===== src/rtl/iter_mul_unit_pkg.sv =====
// Shared types and constants for the iterative multiplier and its helpers.
package mul_pkg;

  typedef enum logic [1:0] {
    S_IDLE = 2'd0,
    S_RUN  = 2'd1,
    S_DONE = 2'd2
  } state_t;

  localparam int unsigned DEFAULT_WIDTH = 32;

  // Bit counter must be able to hold WIDTH after the final increment.
  function automatic int unsigned cnt_width(input int unsigned w);
    return $clog2(w) + 1;
  endfunction

endpackage


===== src/rtl/iter_mul_unit_if.sv =====
// Request/response bundle between the EXECUTE stage and the multiplier.
interface iter_mul_unit_if #(
  parameter int unsigned WIDTH = mul_pkg::DEFAULT_WIDTH
);
  logic             start;
  logic             signed_op;
  logic [WIDTH-1:0] op_a;
  logic [WIDTH-1:0] op_b;
  logic             flush;
  logic             ready;
  logic             busy;
  logic             done;
  logic [WIDTH-1:0] result_lo;
  logic [WIDTH-1:0] result_hi;
  logic             overflow;

  modport master (
    output start, signed_op, op_a, op_b, flush,
    input  ready, busy, done, result_lo, result_hi, overflow
  );

  modport slave (
    input  start, signed_op, op_a, op_b, flush,
    output ready, busy, done, result_lo, result_hi, overflow
  );
endinterface


===== src/rtl/iter_mul_unit_signfix.sv =====
// Sign handling around an unsigned core: operand magnitudes and final negate.
module mul_signfix
  import mul_pkg::*;
#(
  parameter int unsigned WIDTH = DEFAULT_WIDTH
) (
  input  logic               signed_op_i,
  input  logic [WIDTH-1:0]   op_a_i,
  input  logic [WIDTH-1:0]   op_b_i,
  output logic [WIDTH-1:0]   mag_a_o,
  output logic [WIDTH-1:0]   mag_b_o,
  output logic               neg_o,
  input  logic               neg_i,
  input  logic [2*WIDTH-1:0] prod_i,
  output logic [2*WIDTH-1:0] prod_o
);

  logic neg_a;
  logic neg_b;

  // Magnitudes wrap naturally: the most negative value maps to 2^(WIDTH-1).
  always_comb begin
    neg_a   = signed_op_i & op_a_i[WIDTH-1];
    neg_b   = signed_op_i & op_b_i[WIDTH-1];
    mag_a_o = neg_a ? (-op_a_i) : op_a_i;
    mag_b_o = neg_b ? (-op_b_i) : op_b_i;
    neg_o   = neg_a ^ neg_b;
    prod_o  = neg_i ? (-prod_i) : prod_i;
  end

endmodule


===== src/rtl/iter_mul_unit.sv =====
// Multi-cycle shift-add multiplier, one multiplier bit per cycle.
module iter_mul_unit
  import mul_pkg::*;
#(
  parameter int unsigned WIDTH      = DEFAULT_WIDTH,
  parameter int unsigned EARLY_EXIT = 1
) (
  input  logic            clock,
  input  logic            reset,
  iter_mul_unit_if.slave  bus
);

  localparam int unsigned CW = cnt_width(WIDTH);

  state_t             state_q, state_d;
  logic [WIDTH-1:0]   mcand_q, mcand_d;
  logic [WIDTH-1:0]   mplier_q, mplier_d;
  logic [2*WIDTH-1:0] acc_q, acc_d;
  logic [CW-1:0]      cnt_q, cnt_d;
  logic               neg_q, neg_d;
  logic               sgn_q, sgn_d;
  logic [WIDTH-1:0]   res_lo_q, res_lo_d;
  logic [WIDTH-1:0]   res_hi_q, res_hi_d;
  logic               ovf_q, ovf_d;

  logic [WIDTH-1:0]   mag_a, mag_b;
  logic               neg_in;
  logic [2*WIDTH-1:0] addend, acc_sum, prod;
  logic [WIDTH-1:0]   mplier_shr;
  logic               finish;

  // Product is taken from this edge's accumulation so the exit edge needs no extra cycle.
  assign addend     = mplier_q[0] ? ({{WIDTH{1'b0}}, mcand_q} << cnt_q) : '0;
  assign acc_sum    = acc_q + addend;
  assign mplier_shr = mplier_q >> 1;
  assign finish     = (cnt_q == CW'(WIDTH - 1)) ||
                      ((EARLY_EXIT != 0) && (mplier_shr == '0));

  mul_signfix #(.WIDTH(WIDTH)) u_signfix (
    .signed_op_i (bus.signed_op),
    .op_a_i      (bus.op_a),
    .op_b_i      (bus.op_b),
    .mag_a_o     (mag_a),
    .mag_b_o     (mag_b),
    .neg_o       (neg_in),
    .neg_i       (neg_q),
    .prod_i      (acc_sum),
    .prod_o      (prod)
  );

  // State and datapath registers; reset clears everything.
  always_ff @(posedge clock) begin
    if (!reset) begin
      state_q  <= S_IDLE;
      mcand_q  <= '0;
      mplier_q <= '0;
      acc_q    <= '0;
      cnt_q    <= '0;
      neg_q    <= 1'b0;
      sgn_q    <= 1'b0;
      res_lo_q <= '0;
      res_hi_q <= '0;
      ovf_q    <= 1'b0;
    end else begin
      state_q  <= state_d;
      mcand_q  <= mcand_d;
      mplier_q <= mplier_d;
      acc_q    <= acc_d;
      cnt_q    <= cnt_d;
      neg_q    <= neg_d;
      sgn_q    <= sgn_d;
      res_lo_q <= res_lo_d;
      res_hi_q <= res_hi_d;
      ovf_q    <= ovf_d;
    end
  end

  // Next-state logic: capture on accepted start, iterate in RUN, load result on exit.
  always_comb begin
    state_d  = state_q;
    mcand_d  = mcand_q;
    mplier_d = mplier_q;
    acc_d    = acc_q;
    cnt_d    = cnt_q;
    neg_d    = neg_q;
    sgn_d    = sgn_q;
    res_lo_d = res_lo_q;
    res_hi_d = res_hi_q;
    ovf_d    = ovf_q;
    unique case (state_q)
      S_IDLE, S_DONE: begin
        if (bus.start && !bus.flush) begin
          state_d  = S_RUN;
          mcand_d  = mag_a;
          mplier_d = mag_b;
          neg_d    = neg_in;
          sgn_d    = bus.signed_op;
          acc_d    = '0;
          cnt_d    = '0;
        end else begin
          state_d = S_IDLE;
        end
      end
      S_RUN: begin
        if (bus.flush) begin
          state_d = S_IDLE;
        end else begin
          acc_d    = acc_sum;
          mplier_d = mplier_shr;
          cnt_d    = cnt_q + CW'(1);
          if (finish) begin
            state_d  = S_DONE;
            res_hi_d = prod[2*WIDTH-1:WIDTH];
            res_lo_d = prod[WIDTH-1:0];
            ovf_d    = sgn_q ? (prod[2*WIDTH-1:WIDTH] != {WIDTH{prod[WIDTH-1]}})
                             : (prod[2*WIDTH-1:WIDTH] != '0);
          end
        end
      end
      default: state_d = S_IDLE;
    endcase
  end

  assign bus.ready     = (state_q == S_IDLE) || (state_q == S_DONE);
  assign bus.busy      = (state_q == S_RUN);
  assign bus.done      = (state_q == S_DONE);
  assign bus.result_lo = res_lo_q;
  assign bus.result_hi = res_hi_q;
  assign bus.overflow  = ovf_q;

endmodule


===== src/flat_wrapper.sv =====
// flat-port wrapper written by rule: the top's interface ports become plain ports
module iter_mul_unit_flat import mul_pkg::*;
#(
  parameter int unsigned WIDTH      = DEFAULT_WIDTH,
  parameter int unsigned EARLY_EXIT = 1
)
  (clock, reset, bus_start, bus_signed_op, bus_op_a, bus_op_b, bus_flush, bus_ready, bus_busy, bus_done, bus_result_lo, bus_result_hi, bus_overflow);
  iter_mul_unit_if #(.WIDTH(WIDTH)) bus_i ();
  input  logic clock;
  input  logic reset;
  input wire logic [$bits(bus_i.start)-1:0] bus_start;
  input wire logic [$bits(bus_i.signed_op)-1:0] bus_signed_op;
  input wire logic [$bits(bus_i.op_a)-1:0] bus_op_a;
  input wire logic [$bits(bus_i.op_b)-1:0] bus_op_b;
  input wire logic [$bits(bus_i.flush)-1:0] bus_flush;
  output wire logic [$bits(bus_i.ready)-1:0] bus_ready;
  output wire logic [$bits(bus_i.busy)-1:0] bus_busy;
  output wire logic [$bits(bus_i.done)-1:0] bus_done;
  output wire logic [$bits(bus_i.result_lo)-1:0] bus_result_lo;
  output wire logic [$bits(bus_i.result_hi)-1:0] bus_result_hi;
  output wire logic [$bits(bus_i.overflow)-1:0] bus_overflow;
  assign bus_i.start = bus_start;
  assign bus_i.signed_op = bus_signed_op;
  assign bus_i.op_a = bus_op_a;
  assign bus_i.op_b = bus_op_b;
  assign bus_i.flush = bus_flush;
  assign bus_ready = bus_i.ready;
  assign bus_busy = bus_i.busy;
  assign bus_done = bus_i.done;
  assign bus_result_lo = bus_i.result_lo;
  assign bus_result_hi = bus_i.result_hi;
  assign bus_overflow = bus_i.overflow;
  iter_mul_unit #(.WIDTH(WIDTH), .EARLY_EXIT(EARLY_EXIT)) u_core (.clock(clock), .reset(reset), .bus(bus_i));
endmodule

===== config.mk =====
export PLATFORM = asap7
export DESIGN_NAME = iter_mul_unit_flat
export DESIGN_NICKNAME = d
export VERILOG_FILES = /design/src/rtl/iter_mul_unit_pkg.sv /design/src/rtl/iter_mul_unit_if.sv /design/src/rtl/iter_mul_unit_signfix.sv /design/src/rtl/iter_mul_unit.sv /design/src/flat_wrapper.sv
export SDC_FILE = /design/constraint.sdc
export NUM_CORES = 1
export LEC_CHECK = 0
export BUFFER_PORTS_ARGS = -buffer_cell BUFx2_ASAP7_75t_R
export CAP_MARGIN = 20
export CORE_MARGIN = 1.2
export CORE_UTILIZATION = 54
export CORNER = TC
export CTS_BUF_LIST = BUFx4_ASAP7_75t_R BUFx8_ASAP7_75t_R BUFx16f_ASAP7_75t_R
export DETAILED_ROUTE_END_ITERATION = 6
export GPL_TIMING_DRIVEN = 0
export PLACE_DENSITY = 0.77
export SYNTH_ARGS = -nofsm -noshare
export SYNTH_HDL_FRONTEND = slang
export SYNTH_SLANG_ARGS = --single-unit
export TNS_END_PERCENT = 1

===== constraint.sdc =====
# times in ps, capacitances in fF
create_clock -name clock -period 2780 [get_ports clock]
set_input_delay 139 -clock clock [delete_from_list [all_inputs] [get_ports clock]]
set_output_delay 139 -clock clock [all_outputs]
set_load 1 [all_outputs]

* After elaboration in Yosys (flattened, before gate mapping)
Cells that the tools add are included.
** Word-level totals
- Bits in registers :: 203
- Word-level logic and storage cells :: 57
** Operators by class
- Add/sub/neg operators :: 5
- Eq/ne operators :: 7
- Shifts and indexed selects :: 1
- Multiplexer cells :: 18
- Bitwise operators :: 4
- Reduce and logical (&&, ||, !) cells :: 12
** Operator list (count)
- $mux W64 :: 4
- $mux W32 :: 4
- $pmux W64 S2 :: 1
- $add A64 B64 Y64 :: 1
- $neg A32 Y32 :: 2
- $neg A64 Y64 :: 1
- $pmux W32 S2 :: 1
- $shl A32 B6 Y64 :: 1
- $logic_not A32 Y1 :: 1
- $ne A32 B32 Y1 :: 1
- $reduce_bool A32 Y1 :: 1
- $mux W6 :: 2
- $pmux W6 S2 :: 1
- $add A6 B1 Y6 const B :: 1
- $eq A6 B5 Y1 const B :: 1
- $reduce_and A3 Y1 :: 2
- $mux W2 :: 2
- $pmux W2 S2 :: 1
- $ne A3 B2 Y1 const B :: 1
- $and A1 B1 Y1 :: 2
- $eq A2 B1 Y1 const B :: 1
- $eq A2 B2 Y1 const B :: 1
- $logic_not A2 Y1 :: 1
- $logic_or A1 B1 Y1 :: 2
- other kinds (10) :: 11

* Logic depth before layout (Yosys ltp)
Gate-level depths: netlist of run 1.
- Depth after elaboration :: 7
- Gate-level depth with buffers :: 26

* By module
Synthesis of run 1 repeated with hierarchy kept, for this count alone.
** Unflattened totals
- Cell total of the unflattened synthesis :: 2688
- Area, all modules :: 321.985 um^2
** Modules (own cells, without submodules)
- iter_mul_unit :: times used 1, cells an instance 2252, area each 271.625 um^2, seq. area each 59.195 um^2
- mul_signfix :: times used 1, cells an instance 436, area each 50.359 um^2, seq. area each 0.000 um^2

* Worst setup path before layout of run 1
No wires, ideal clock.
- Path type :: register to register
- Start point :: reg u_core.mplier_q[0]
- End point :: reg u_core.ovf_q (netlist: u_core.bus.overflow)
- Setup time :: 20.5 ps
- Data arrival time :: 891.4 ps
- Data required time :: 2759.5 ps
- Path slack :: 1868.1 ps
- Cell stages (with the launch flop) :: 24
- Clock period less this slack :: 911.9 ps
- Path through :: DFFHQNx1 -> BUFx2 -> INVx1 -> AND3x1 -> BUFx2 -> BUFx2 -> BUFx2 -> AND2x2 -> FAx1 -> AND4x1 -> OA211x2 -> NAND3x1 -> AO211x2 -> OR4x1 -> OR5x1 -> OR5x1 -> OR4x1 -> NOR2x1 -> AO31x2 -> XNOR2x2 -> AND4x1 -> AO21x1 -> OA211x2 -> AOI21x1
** On the way
- Cells in the longest elaborated chain, start to end :: 6
- Elaborated cells between the ends (all ways) :: 7
- Those cells by class :: add/sub (2); eq/ne (1); mux (3); reduce/logical (1)
** RTL lines
- start: declaration :: line iter_mul_unit.sv:17 : logic [WIDTH-1:0] mplier_q, mplier_d;
- start signal: assignment :: line iter_mul_unit.sv:67 : mplier_q <= mplier_d;
- $mux W64 * :: line iter_mul_unit.sv:33 : assign addend = mplier_q[0] ? ({{WIDTH{1'b0}}, mcand_q} << cnt_q) : '0;
- $add A64 B64 Y64 * :: line iter_mul_unit.sv:34 : assign acc_sum = acc_q + addend;
- $neg A64 Y64 :: line iter_mul_unit_signfix.sv:28 : prod_o = neg_i ? (-prod_i) : prod_i;
- $mux W64 * :: line iter_mul_unit_signfix.sv:28
- $ne A32 B32 Y1 / $reduce_bool A32 Y1 (equally long branches) :: line iter_mul_unit.sv:115, iter_mul_unit.sv:116
- $mux W1 * :: line iter_mul_unit.sv:115 : ovf_d = sgn_q ? (prod[2*WIDTH-1:WIDTH] != {WIDTH{prod[WIDTH-1]}})
- end signal: assignment :: line iter_mul_unit.sv:74 : ovf_q <= ovf_d;
- end: declaration :: line iter_mul_unit.sv:24 : logic ovf_q, ovf_d;
Every way passes the cells marked *; elsewhere a longest branch is shown, timed or not.
A chain may end at the register's enable or synchronous reset.

* Worst setup path after layout of run 1
Ends and elaborated chain as after synthesis.

==> results.md, run 1 <==
- Min-delay worst type: reg -> reg
- Routability cong.: about 0.74
- Worst slew pin tran: 165 ps
- Psw: 0.0000730 W
- M3 Wirelength: about 5.7 mm
- Post-synth ARST share: 0
- Clock power frac: 0.317
- Leak: ~420 nW
- DRC: 0
- Max_cap viols: 0
- Clk buf depth: 3
- YS warnings: 1
- Syn avg cell area: 0.118 um^2
- Library cells used by synthesis: between 40 and 50
- Max Slew Vio Count: 0
- Via/cell ratio: about 9.7
- Setup TNS: 0 ps
- WL final: between 10 and 15 mm
- Row cnt: 96
- Reg-to-reg slack, setup: 1689 ps
- Die extent in y: 28.6 um
- Routed via count: ~34000
- Share of cells above drive strength 1: 0.442
- Fmax: a little over 900 MHz
- Reg power frac: 0.400
- Post-CTS Setup Repair Bufs: 0
- Kind of start point of the critical path: register
- Pint: ~0.00016 W
- Placed Area: 388 um^2
- Die width: 28.6 um
- Overall Power: 0.000231 W
- DRT M2 WL: 3.53 mm
- Layout area overhead: 6.00%
- Clock root cell: BUFx8
- IO Port Bufs: 134
- Die area: 819 um^2
- Prevailing post-synth register cell: DFFHQNx1
- Final global-route overflow total: 0
- VDD IR max: ~0.45 mV
- Avg WL per Cell: 3.36 um
- Core Area: 677 um^2
- Post-cts gate resize count: 0
- Critical Path RT: 2858 ps
- # H-tree levels: 1
- M4 WL: 1.83 mm
- Final WS setup: 1689 ps
- Router iterations before antenna repair: 5
- Sw Share: 0.316
- Tmin final: roughly 1100 ps
- Pin count of the biggest net entering global routing: 23
- Power per cell area: between 500 and 600 nW/um^2
- Post-route cell area: 394 um^2
- Vias in the first global route: 29500
- Slew HR: 0.483
- Gate power share: 0.283
- Crit path DAT: 1169 ps
- Syn_nets: roughly 3200
- Hpwl dp: 9.90 mm
- CTS tree: done
- Clk slew on worst S/H paths: 15 ps
- Final hold viol count: 0
- Crit end category: register
- Cells after Synth: 3143
- IO Count: 137
- Starting Density: 0.548
- Synth Cell Area: around 370 um^2
- Kind of critical path: reg -> reg
- RSZ-0062 raised after global routing: no
- Tcrit/Tclk final: 0.392
- GR Util All Layers: 0.165
- Clock skew: 9.76 ps
- TritonCTS Buffers: 14
- Worst-skew pair later-pin latency: 90 ps
- Top fanout value on the critical path: 10
- Seq/Total Area, Yosys: 0.159
- Final setup fails: 0
- First DRT Iteration DRCs: 1098
- Status: complete, no violations
- Antenna Nets Post-Route: 0
- Pre-CTS setup slack: 1713 ps
- Num Clock Sinks: 203
- Global-route wire length before repair: 17.1 mm
- #FFs+latches synth: approximately 200
- Hold Buf Count CTS: 0
- Antenna diodes: 0
- Nets: ~3400
-- cells by family (layout without fill, tap and decap cells) --
logic type	after synthesis	count (layout)	synth area share
AOI/OAI and AO/OA	1184	1184	0.391
xor gates and xnor gates	216	216	0.0933
adders and majority gates	25	25	0.00903
buffers and inverters	403	560	0.0673
DFF	203	203	0.159
and+or+nand+nor	1112	1112	0.280
-- placed cells by master, fill, tap and decap left out, types with 76 or more instances in the layout --
master | netlist | layout
INVx1 | 192 | 192
XNOR2x2 | 154 | 154
OA211x2 | 208 | 208
AND3x1 | 142 | 142
OA21x2 | 214 | 214
OR3x1 | 153 | 153
AND2x2 | 233 | 233
NAND2x1 | 205 | 205
NOR2x1 | 94 | 94
BUFx2 | 182 | 316
DFFHQNx1 | 203 | 203
AO32x1 | 76 | 76
AO21x1 | 247 | 247
-- Yosys cell counts (5+ instances only) --
cell type / count / area share
BUFx2: 182 / 0.036
BUFx3: 22 / 0.0052
AOI221x1: 13 / 0.0071
AND2x2: 233 / 0.055
AO211x2: 33 / 0.021
AO21x1: 247 / 0.058
MAJx2: 24 / 0.0085
OAI21x1: 61 / 0.019
OR3x1: 153 / 0.036
AND5x1: 31 / 0.0097
INVx1: 192 / 0.023
AND3x1: 142 / 0.033
OR2x2: 69 / 0.016
AO33x2: 8 / 0.0031
XNOR2x2: 154 / 0.067
AO222x2: 6 / 0.0028
OR5x1: 22 / 0.0069
OA211x2: 208 / 0.065
AO32x1: 76 / 0.024
OA22x2: 5 / 0.0020
AOI211x1: 22 / 0.010
OR4x1: 46 / 0.013
OA33x2: 9 / 0.0035
OAI22x1: 26 / 0.010
NAND2x1: 205 / 0.048
AOI22x1: 48 / 0.019
DFFHQNx1: 203 / 0.16
AO221x1: 38 / 0.015
AOI21x1: 72 / 0.023
NOR3x1: 25 / 0.011
AO22x1: 37 / 0.013
XOR2x2: 62 / 0.027
AO31x2: 24 / 0.015
AND4x1: 69 / 0.019
NAND3x1: 20 / 0.0086
OA21x2: 214 / 0.059
NOR2x1: 94 / 0.022
OA31x2: 25 / 0.015
OA221x2: 6 / 0.0038
-- critical path: stages, from the launching register on --
cell      delay (ps)
DFFHQNx1          51
BUFx2             40
INVx1             48
AND3x1            58
BUFx2             46
BUFx2             45
BUFx2             51
AND2x2            34
FAx1             120
AND4x1            63
OA211x2           38
NAND3x1           20
AO211x2           29
OR4x1             49
OR5x1             65
OR5x1             60
OR4x1             56
NOR2x1            33
AO21x1            28
XOR2x2            28
AND3x1            26
AND5x1            41
AO32x1            30
AOI21x1           12
-- per-layer routing --
layer  global-route usage  up-vias  part of all wire
M3                  0.339     3488              0.48
M5                 0.0625       38             0.067
M4                 0.0551      618              0.15
M1                      -    12000                 -
M6                0.00298       13            0.0040
M7                0.00624        -            0.0042
M2                  0.342    18000              0.30
-- power groups by stage --
stage | Combinational [W] | Sequential, W | Clock [W]
floorplan | 0.0000519 | 0.0000948 | 0
global placement | 0.0000631 | 0.0000951 | 0
detailed placement | 0.0000637 | 0.0000952 | 0
CTS | 0.0000639 | 0.0000925 | 0.0000725
global route | 0.0000668 | 0.0000923 | 0.0000754
finish | 0.0000653 | 0.0000923 | 0.0000732
-- layout make-up --
cell class	count	area, um^2
Fill cell	3503	284
Clock inverter	4	0.335
Tap cell	241	7.03
Sequential cell	203	59.2
Buffer	210	16.5
Timing Repair Buffer	134	9.77
Inverter	193	8.46
Multi-Input combinational cell	2537	287
Clock buffer	19	5.15
-- final timing paths --
path              cells after the start                          endpoint                            start
setup / recovery                     23  u_core.bus.overflow$_SDFFE_PN0P_  u_core.mplier_q[0]$_SDFFE_PN0P_
hold reg to reg                       2      u_core.acc_q[5]$_SDFFE_PN0P_     u_core.acc_q[5]$_SDFFE_PN0P_
setup reg to reg                     23  u_core.bus.overflow$_SDFFE_PN0P_  u_core.mplier_q[0]$_SDFFE_PN0P_
hold / removal                        2      u_core.acc_q[5]$_SDFFE_PN0P_     u_core.acc_q[5]$_SDFFE_PN0P_
-- through the flow --
| stage | hold WS, ps | std cells | utilization |
|---|---|---|---|
| after detailed placement | 70.0 | 3518 | 0.573 |
| after floorplan | 67.7 | 3143 | - |
| after global routing | 71.7 | 3541 | 0.581 |
| final | 70.6 | 3541 | 0.581 |
| after CTS | 70.6 | 3541 | 0.581 |
| after global placement | 69.8 | 3518 | 0.573 |
-- sequential cells by signal (all words and copies together) (netlist names), 2 cells and up --
signal,count
u_core.bus.result_lo,32
u_core.mplier_q,32
u_core.acc_q,64
u_core.cnt_q,6
u_core.state_q,2
u_core.mcand_q,32
u_core.bus.result_hi,32
No activity file was read; power rests on OpenSTA's default activity.
==> inputs of run 2 (changes only) <==
- clock period: 2780 -> 1090 ps (I/O delays scaled with it)
==> run 2 against run 1 <==
Against the previous run: first-iteration DRC count down 4.1%; register-to-register slack worse by 1700 ps; non-clock buffer count up 3; clock-buffer cell count unchanged; routed wire length up 0.17%; combinational power rose to 2.5 times the previous value; sequential share of layout area about the same; sequential cell count unchanged.
==> results.md, run 2 (same netlist as run 1, synthesis figures left out) <==
- Vias in the first global route: 29500
- Max_cap viols: 0
- Crit path DAT: 1134 ps
- Max reg flops: 64
- Antenna diodes: 0
- Register with the most flip-flops: u_core.acc_q
- WL final: ~12 mm
- Clk slew on worst S/H paths: 16 ps
- Clock root cell: BUFx8
- Avg WL per Cell: ~3.4 um
- Slowest stage delay, CP: 63 ps
- Leak: between 400 and 500 nW
- Final setup fails: 0
- Fmax: 941 MHz
- IO Count: 137
- # H-tree levels: 1
- Final hold viol count: 0
- Reg-to-reg slack, setup: 27 ps
- Row cnt: 96
- Commonest non-fill, non-tap cell in the layout: BUFx2
- Setup TNS: 0 ps
- Starting Density: 0.548
- Layout area overhead: 6.08%
- TritonCTS Buffers: 14
- CP bufs+invs: 5
- CTS tree: done
- Die width: 28.6 um
- Nets: 3366
- GR Util All Layers: 0.165
- Hold Buf Count CTS: 0
- Min-delay worst type: in -> reg
- Router iterations before antenna repair: 5
- Kind of critical path: reg -> reg
- First DRT Iteration DRCs: approximately 1100
- Most frequent cells in the layout: BUFx2 (316), AO21x1 (247), AND2x2 (233)
- Worst slew pin tran: 119 ps
- Status: complete, no violations
- Slew HR: 0.628
- Final global-route overflow total: 0
- Max Slew Vio Count: 0
- Pin count of the biggest net entering global routing: 23
- Power per cell area: 1490 nW/um^2
- Via/cell ratio: 9.66
- Cell count after placement: 3518
- Placed Area: 388 um^2
- VDD IR max: 1.14 mV
- Critical Path RT: about 1200 ps
- Antenna Nets Post-Route: 0
- Tcrit/Tclk final: 0.975
- Cell family with most CP delay: compound AO/OA/AOI/OAI gates
- CP most frequent cell: BUFx2
- Slowest-stage cell, CP: OR5x1
- Num Clock Sinks: 203
- Hpwl dp: 9.90 mm
- Clock skew: ~9.5 ps
- Die extent in y: 28.6 um
- Crit end category: register
- RSZ-0062 raised after global routing: no
- Post-route cell area: 394 um^2
- Top fanout value on the critical path: 10
- Clk buf depth: 3
- Routability cong.: 0.737
- IO Port Bufs: 134
- Global-route wire length before repair: ~17 mm
- Core Area: 677 um^2
- Post-Layout Cell Count: approximately 3500
- Seq. cell area: 59.2 um^2
- Routed via count: 34200
- Tmin final: 1063 ps
- Worst-skew pair later-pin latency: 90 ps
- DRC: 0
- Die area: 819 um^2
- Share of cells above drive strength 1: 0.442
- Fillers: 3500
- Kind of start point of the critical path: register
- Overall Power: 0.000588 W
- Area occupied by multi-input gates: 287 um^2
[run 2: cell count changes in the layout (fill, tap and decap cells not counted)]
cell / delta
INVx1: -1
BUFx3: +3
INVx2: +1
[run 2: what timing repair did]
| action | 4_1_cts | 5_1_grt |
|---|---|---|
| setup endpoints to repair | 0 | 1 |
| gates resized for setup | 0 | 1 |
| setup buffers | 0 | 3 |
| hold endpoints to repair | 0 | 0 |
[run 2: power by group]
group | switching [W] | internal, W
clock | 0.0000862 | 0.000100
sequential | 0.00000625 | 0.000229
combinational | 0.0000939 | 0.0000720
[run 2: layout make-up]
cell class / instances / area share
Sequential cell: 203 / 0.150
Multi-Input combinational cell: 2537 / 0.729
Tap cell: 241 / 0.0178
Inverter: 193 / 0.0215
Clock inverter: 4 / 0.000852
Timing Repair Buffer: 137 / 0.0255
Clock buffer: 19 / 0.0131
Buffer: 210 / 0.0420
[run 2: final timing paths]
check / startpoint / to / cells past startpoint
setup / recovery: u_core.mplier_q[0]$_SDFFE_PN0P_ / u_core.bus.overflow$_SDFFE_PN0P_ / 25
hold / removal: bus_signed_op / u_core.sgn_q$_SDFFE_PN0P_ / 2
setup reg to reg: u_core.mplier_q[0]$_SDFFE_PN0P_ / u_core.bus.overflow$_SDFFE_PN0P_ / 25
hold reg to reg: u_core.acc_q[1]$_SDFFE_PN0P_ / u_core.acc_q[1]$_SDFFE_PN0P_ / 2
[run 2: through the flow]
stage	hold WS, ps	util	worst slack [ps]
after floorplan	67.7	-	178
after global placement	69.8	0.573	33.8
after detailed placement	70.0	0.573	22.8
after CTS	9.65	0.581	19.5
after global routing	10.3	0.581	16.3
final	10.5	0.581	26.8
[run 2: metal layers]
layer  up-vias  wire length, um  global-route usage  share of wire
M7           -               51             0.00624         0.0043
M6          14               41             0.00298         0.0034
M5          35              773              0.0625          0.065
M4         592             1830              0.0551           0.15
M3        3526             5690               0.339           0.48
M2       18000             3550               0.342           0.30
M1       12000                -                   -              -
==> inputs of run 3 (changes only) <==
- CORE_ASPECT_RATIO: default -> 1.2
==> run 3 against run 2 <==
Against the previous run: critical path depth stayed put; via count shrank 0.33%; register-to-register slack better by 3 ps.
==> results.md, run 3 (same netlist as run 1, synthesis figures left out) <==
- Status: complete, no violations
- Crit path from: u_core.mplier_q[0]$_SDFFE_PN0P_
- Reg-to-reg slack, setup: about 30 ps
- Reg-to-Reg End: u_core.bus.overflow$_SDFFE_PN0P_
- # H-tree levels: 1
- Die area: 820 um^2
- Routed via count: 34100
- CP most frequent cell: BUFx2
- Top fanout value on the critical path: 10
- GR Util All Layers: 0.167
- Die extent in y: 31.1 um
- Vias in the first global route: 29800
- Max_cap viols: 0
- Via/cell ratio: a little under 10
- Routability cong.: 0.795
- Hold slack: ~9.3 ps
- Hold Path End: u_core.mplier_q[31]$_SDFFE_PN0P_
- Router iterations before antenna repair: 6
- CTS tree: done
- Global-route wire length before repair: about 17 mm
- Antenna Nets Post-Route: 0
- First DRT Iteration DRCs: 960
- Min-delay worst type: in -> reg
- Kind of start point of the critical path: register
- Clk slew on worst S/H paths: ~18 ps
- Max Slew Vio Count: 0
- Num Clock Sinks: slightly above 200
- Final setup fails: 0
- Row cnt: 105
- Slowest-stage cell, CP: OR5x1
- Worst slew pin tran: 126 ps
- Tmin final: 1060 ps
- Slew HR: 0.605
- Clock root cell: BUFx8
- Die width: 26.3 um
- TritonCTS Buffers: 15
- Pin count of the biggest net entering global routing: 23
- Starting Density: 0.549
- Fmax: 943 MHz
- Reg-to-reg critical path startpoint: u_core.mplier_q[0]$_SDFFE_PN0P_
- Hold path cells: 3
- Tcrit/Tclk final: 0.973
- Register with the most flip-flops: u_core.acc_q
- Worst R2R Path Depth: 25
- Fin util: 0.582
- DRC: 0
- Core Area: 677 um^2
- Share of cells above drive strength 1: 0.443
- Most frequent cells in the layout: BUFx2 (316), AO21x1 (247), AND2x2 (233)
- Leak: 425 nW
- Worst hold start: bus_op_b[31]
- Hpwl dp: 10.2 mm
- IO Port Bufs: 134
- Worst-skew pair later-pin latency: 93 ps
- RSZ-0062 raised after global routing: no
- Clock skew: 9.74 ps
- Commonest non-fill, non-tap cell in the layout: BUFx2
- Antenna diodes: 0
- Setup TNS: 0 ps
- Avg WL per Cell: between 3 and 4 um
- WL final: 12.1 mm
- Power per cell area: between 1500 and 2000 nW/um^2
- Layout area overhead: 6.14%
- IO Count: approximately 140
- Nets: 3367
- Final hold viol count: 0
- Kind of critical path: reg -> reg
- Fillers: 3578
- Crit end category: register
- Critical Path RT: roughly 1200 ps
- Final global-route overflow total: 0
- Slowest stage delay, CP: 64 ps
- VDD IR max: 1.01 mV
- Clk buf depth: 3
- Max reg flops: 64
- Crit path DAT: 1141 ps
## run 3: area by class of cell
cell class | count | area [um^2] | share of cell area
multi-input combinational | 2537 | 287 | 0.729
buffer | 210 | 16.5 | 0.0420
clock buffer | 18 | 5.34 | 0.0135
sequential | 203 | 59.2 | 0.150
timing repair buffer | 137 | 10.0 | 0.0255
clock inverter | 8 | 1.30 | 0.00329
tap | 210 | 6.12 | 0.0155
inverter | 193 | 8.47 | 0.0215
## run 3: worst max path at each step
| stage | to | cells past startpoint | slack, ps |
|---|---|---|---|
| final | u_core.bus.overflow$_SDFFE_PN0P_ | 25 | 30 |
| after global routing | u_core.bus.overflow$_SDFFE_PN0P_ | 25 | 18 |
| after CTS | u_core.bus.overflow$_SDFFE_PN0P_ | 23 | 20 |
| after detailed placement | u_core.bus.overflow$_SDFFE_PN0P_ | 23 | 19 |
| after global placement | u_core.bus.overflow$_SDFFE_PN0P_ | 23 | 30 |
| after floorplan | u_core.bus.overflow$_SDFFE_PN0P_ | 23 | 178 |
## run 3: critical path: cells and delay by family, from the launching register on
family          cells  cell delay (ps)
simple gates        9              384
flops               1               48
fa+ha+maj           1               32
buf+inv             5              216
compound gates      9              307
xor+xnor            1               51
## run 3: stage by stage
step	area [um^2]	instances	worst slack (ps)	power [W]
after floorplan	371	3143	178	0.000374
after global placement	387	3487	29.6	0.000403
after detailed placement	387	3487	19.3	0.000405
after CTS	394	3513	19.8	0.000602
after global routing	394	3516	17.6	0.000616
final	394	3516	29.6	0.000606
## run 3: report_power, final
part | internal (W) | leakage [nW] | switching (W)
registers | 0.000229 | 44.8 | 0.00000627
clock network | 0.000108 | 9.47 | 0.0000967
logic | 0.0000720 | 371 | 0.0000936
## run 3: layer usage
layer | share of wire | global-route usage | vias to the layer above | routed length, um
M6 | 0.0012 | 0.000226 | 8 | 14
M4 | 0.13 | 0.0397 | 692 | 1560
M3 | 0.51 | 0.376 | 3251 | 6170
M1 | - | - | 12100 | -
M5 | 0.076 | 0.0745 | 20 | 922
M2 | 0.28 | 0.317 | 18100 | 3410
M7 | 0.0013 | 0.00176 | - | 16
## run 3: repair_timing
item                       CTS  global route
setup endpoints to repair    0             1
hold endpoints to repair     0             0
setup buffers                0             3
hold buffers                 0             0
gates resized for setup      0             1
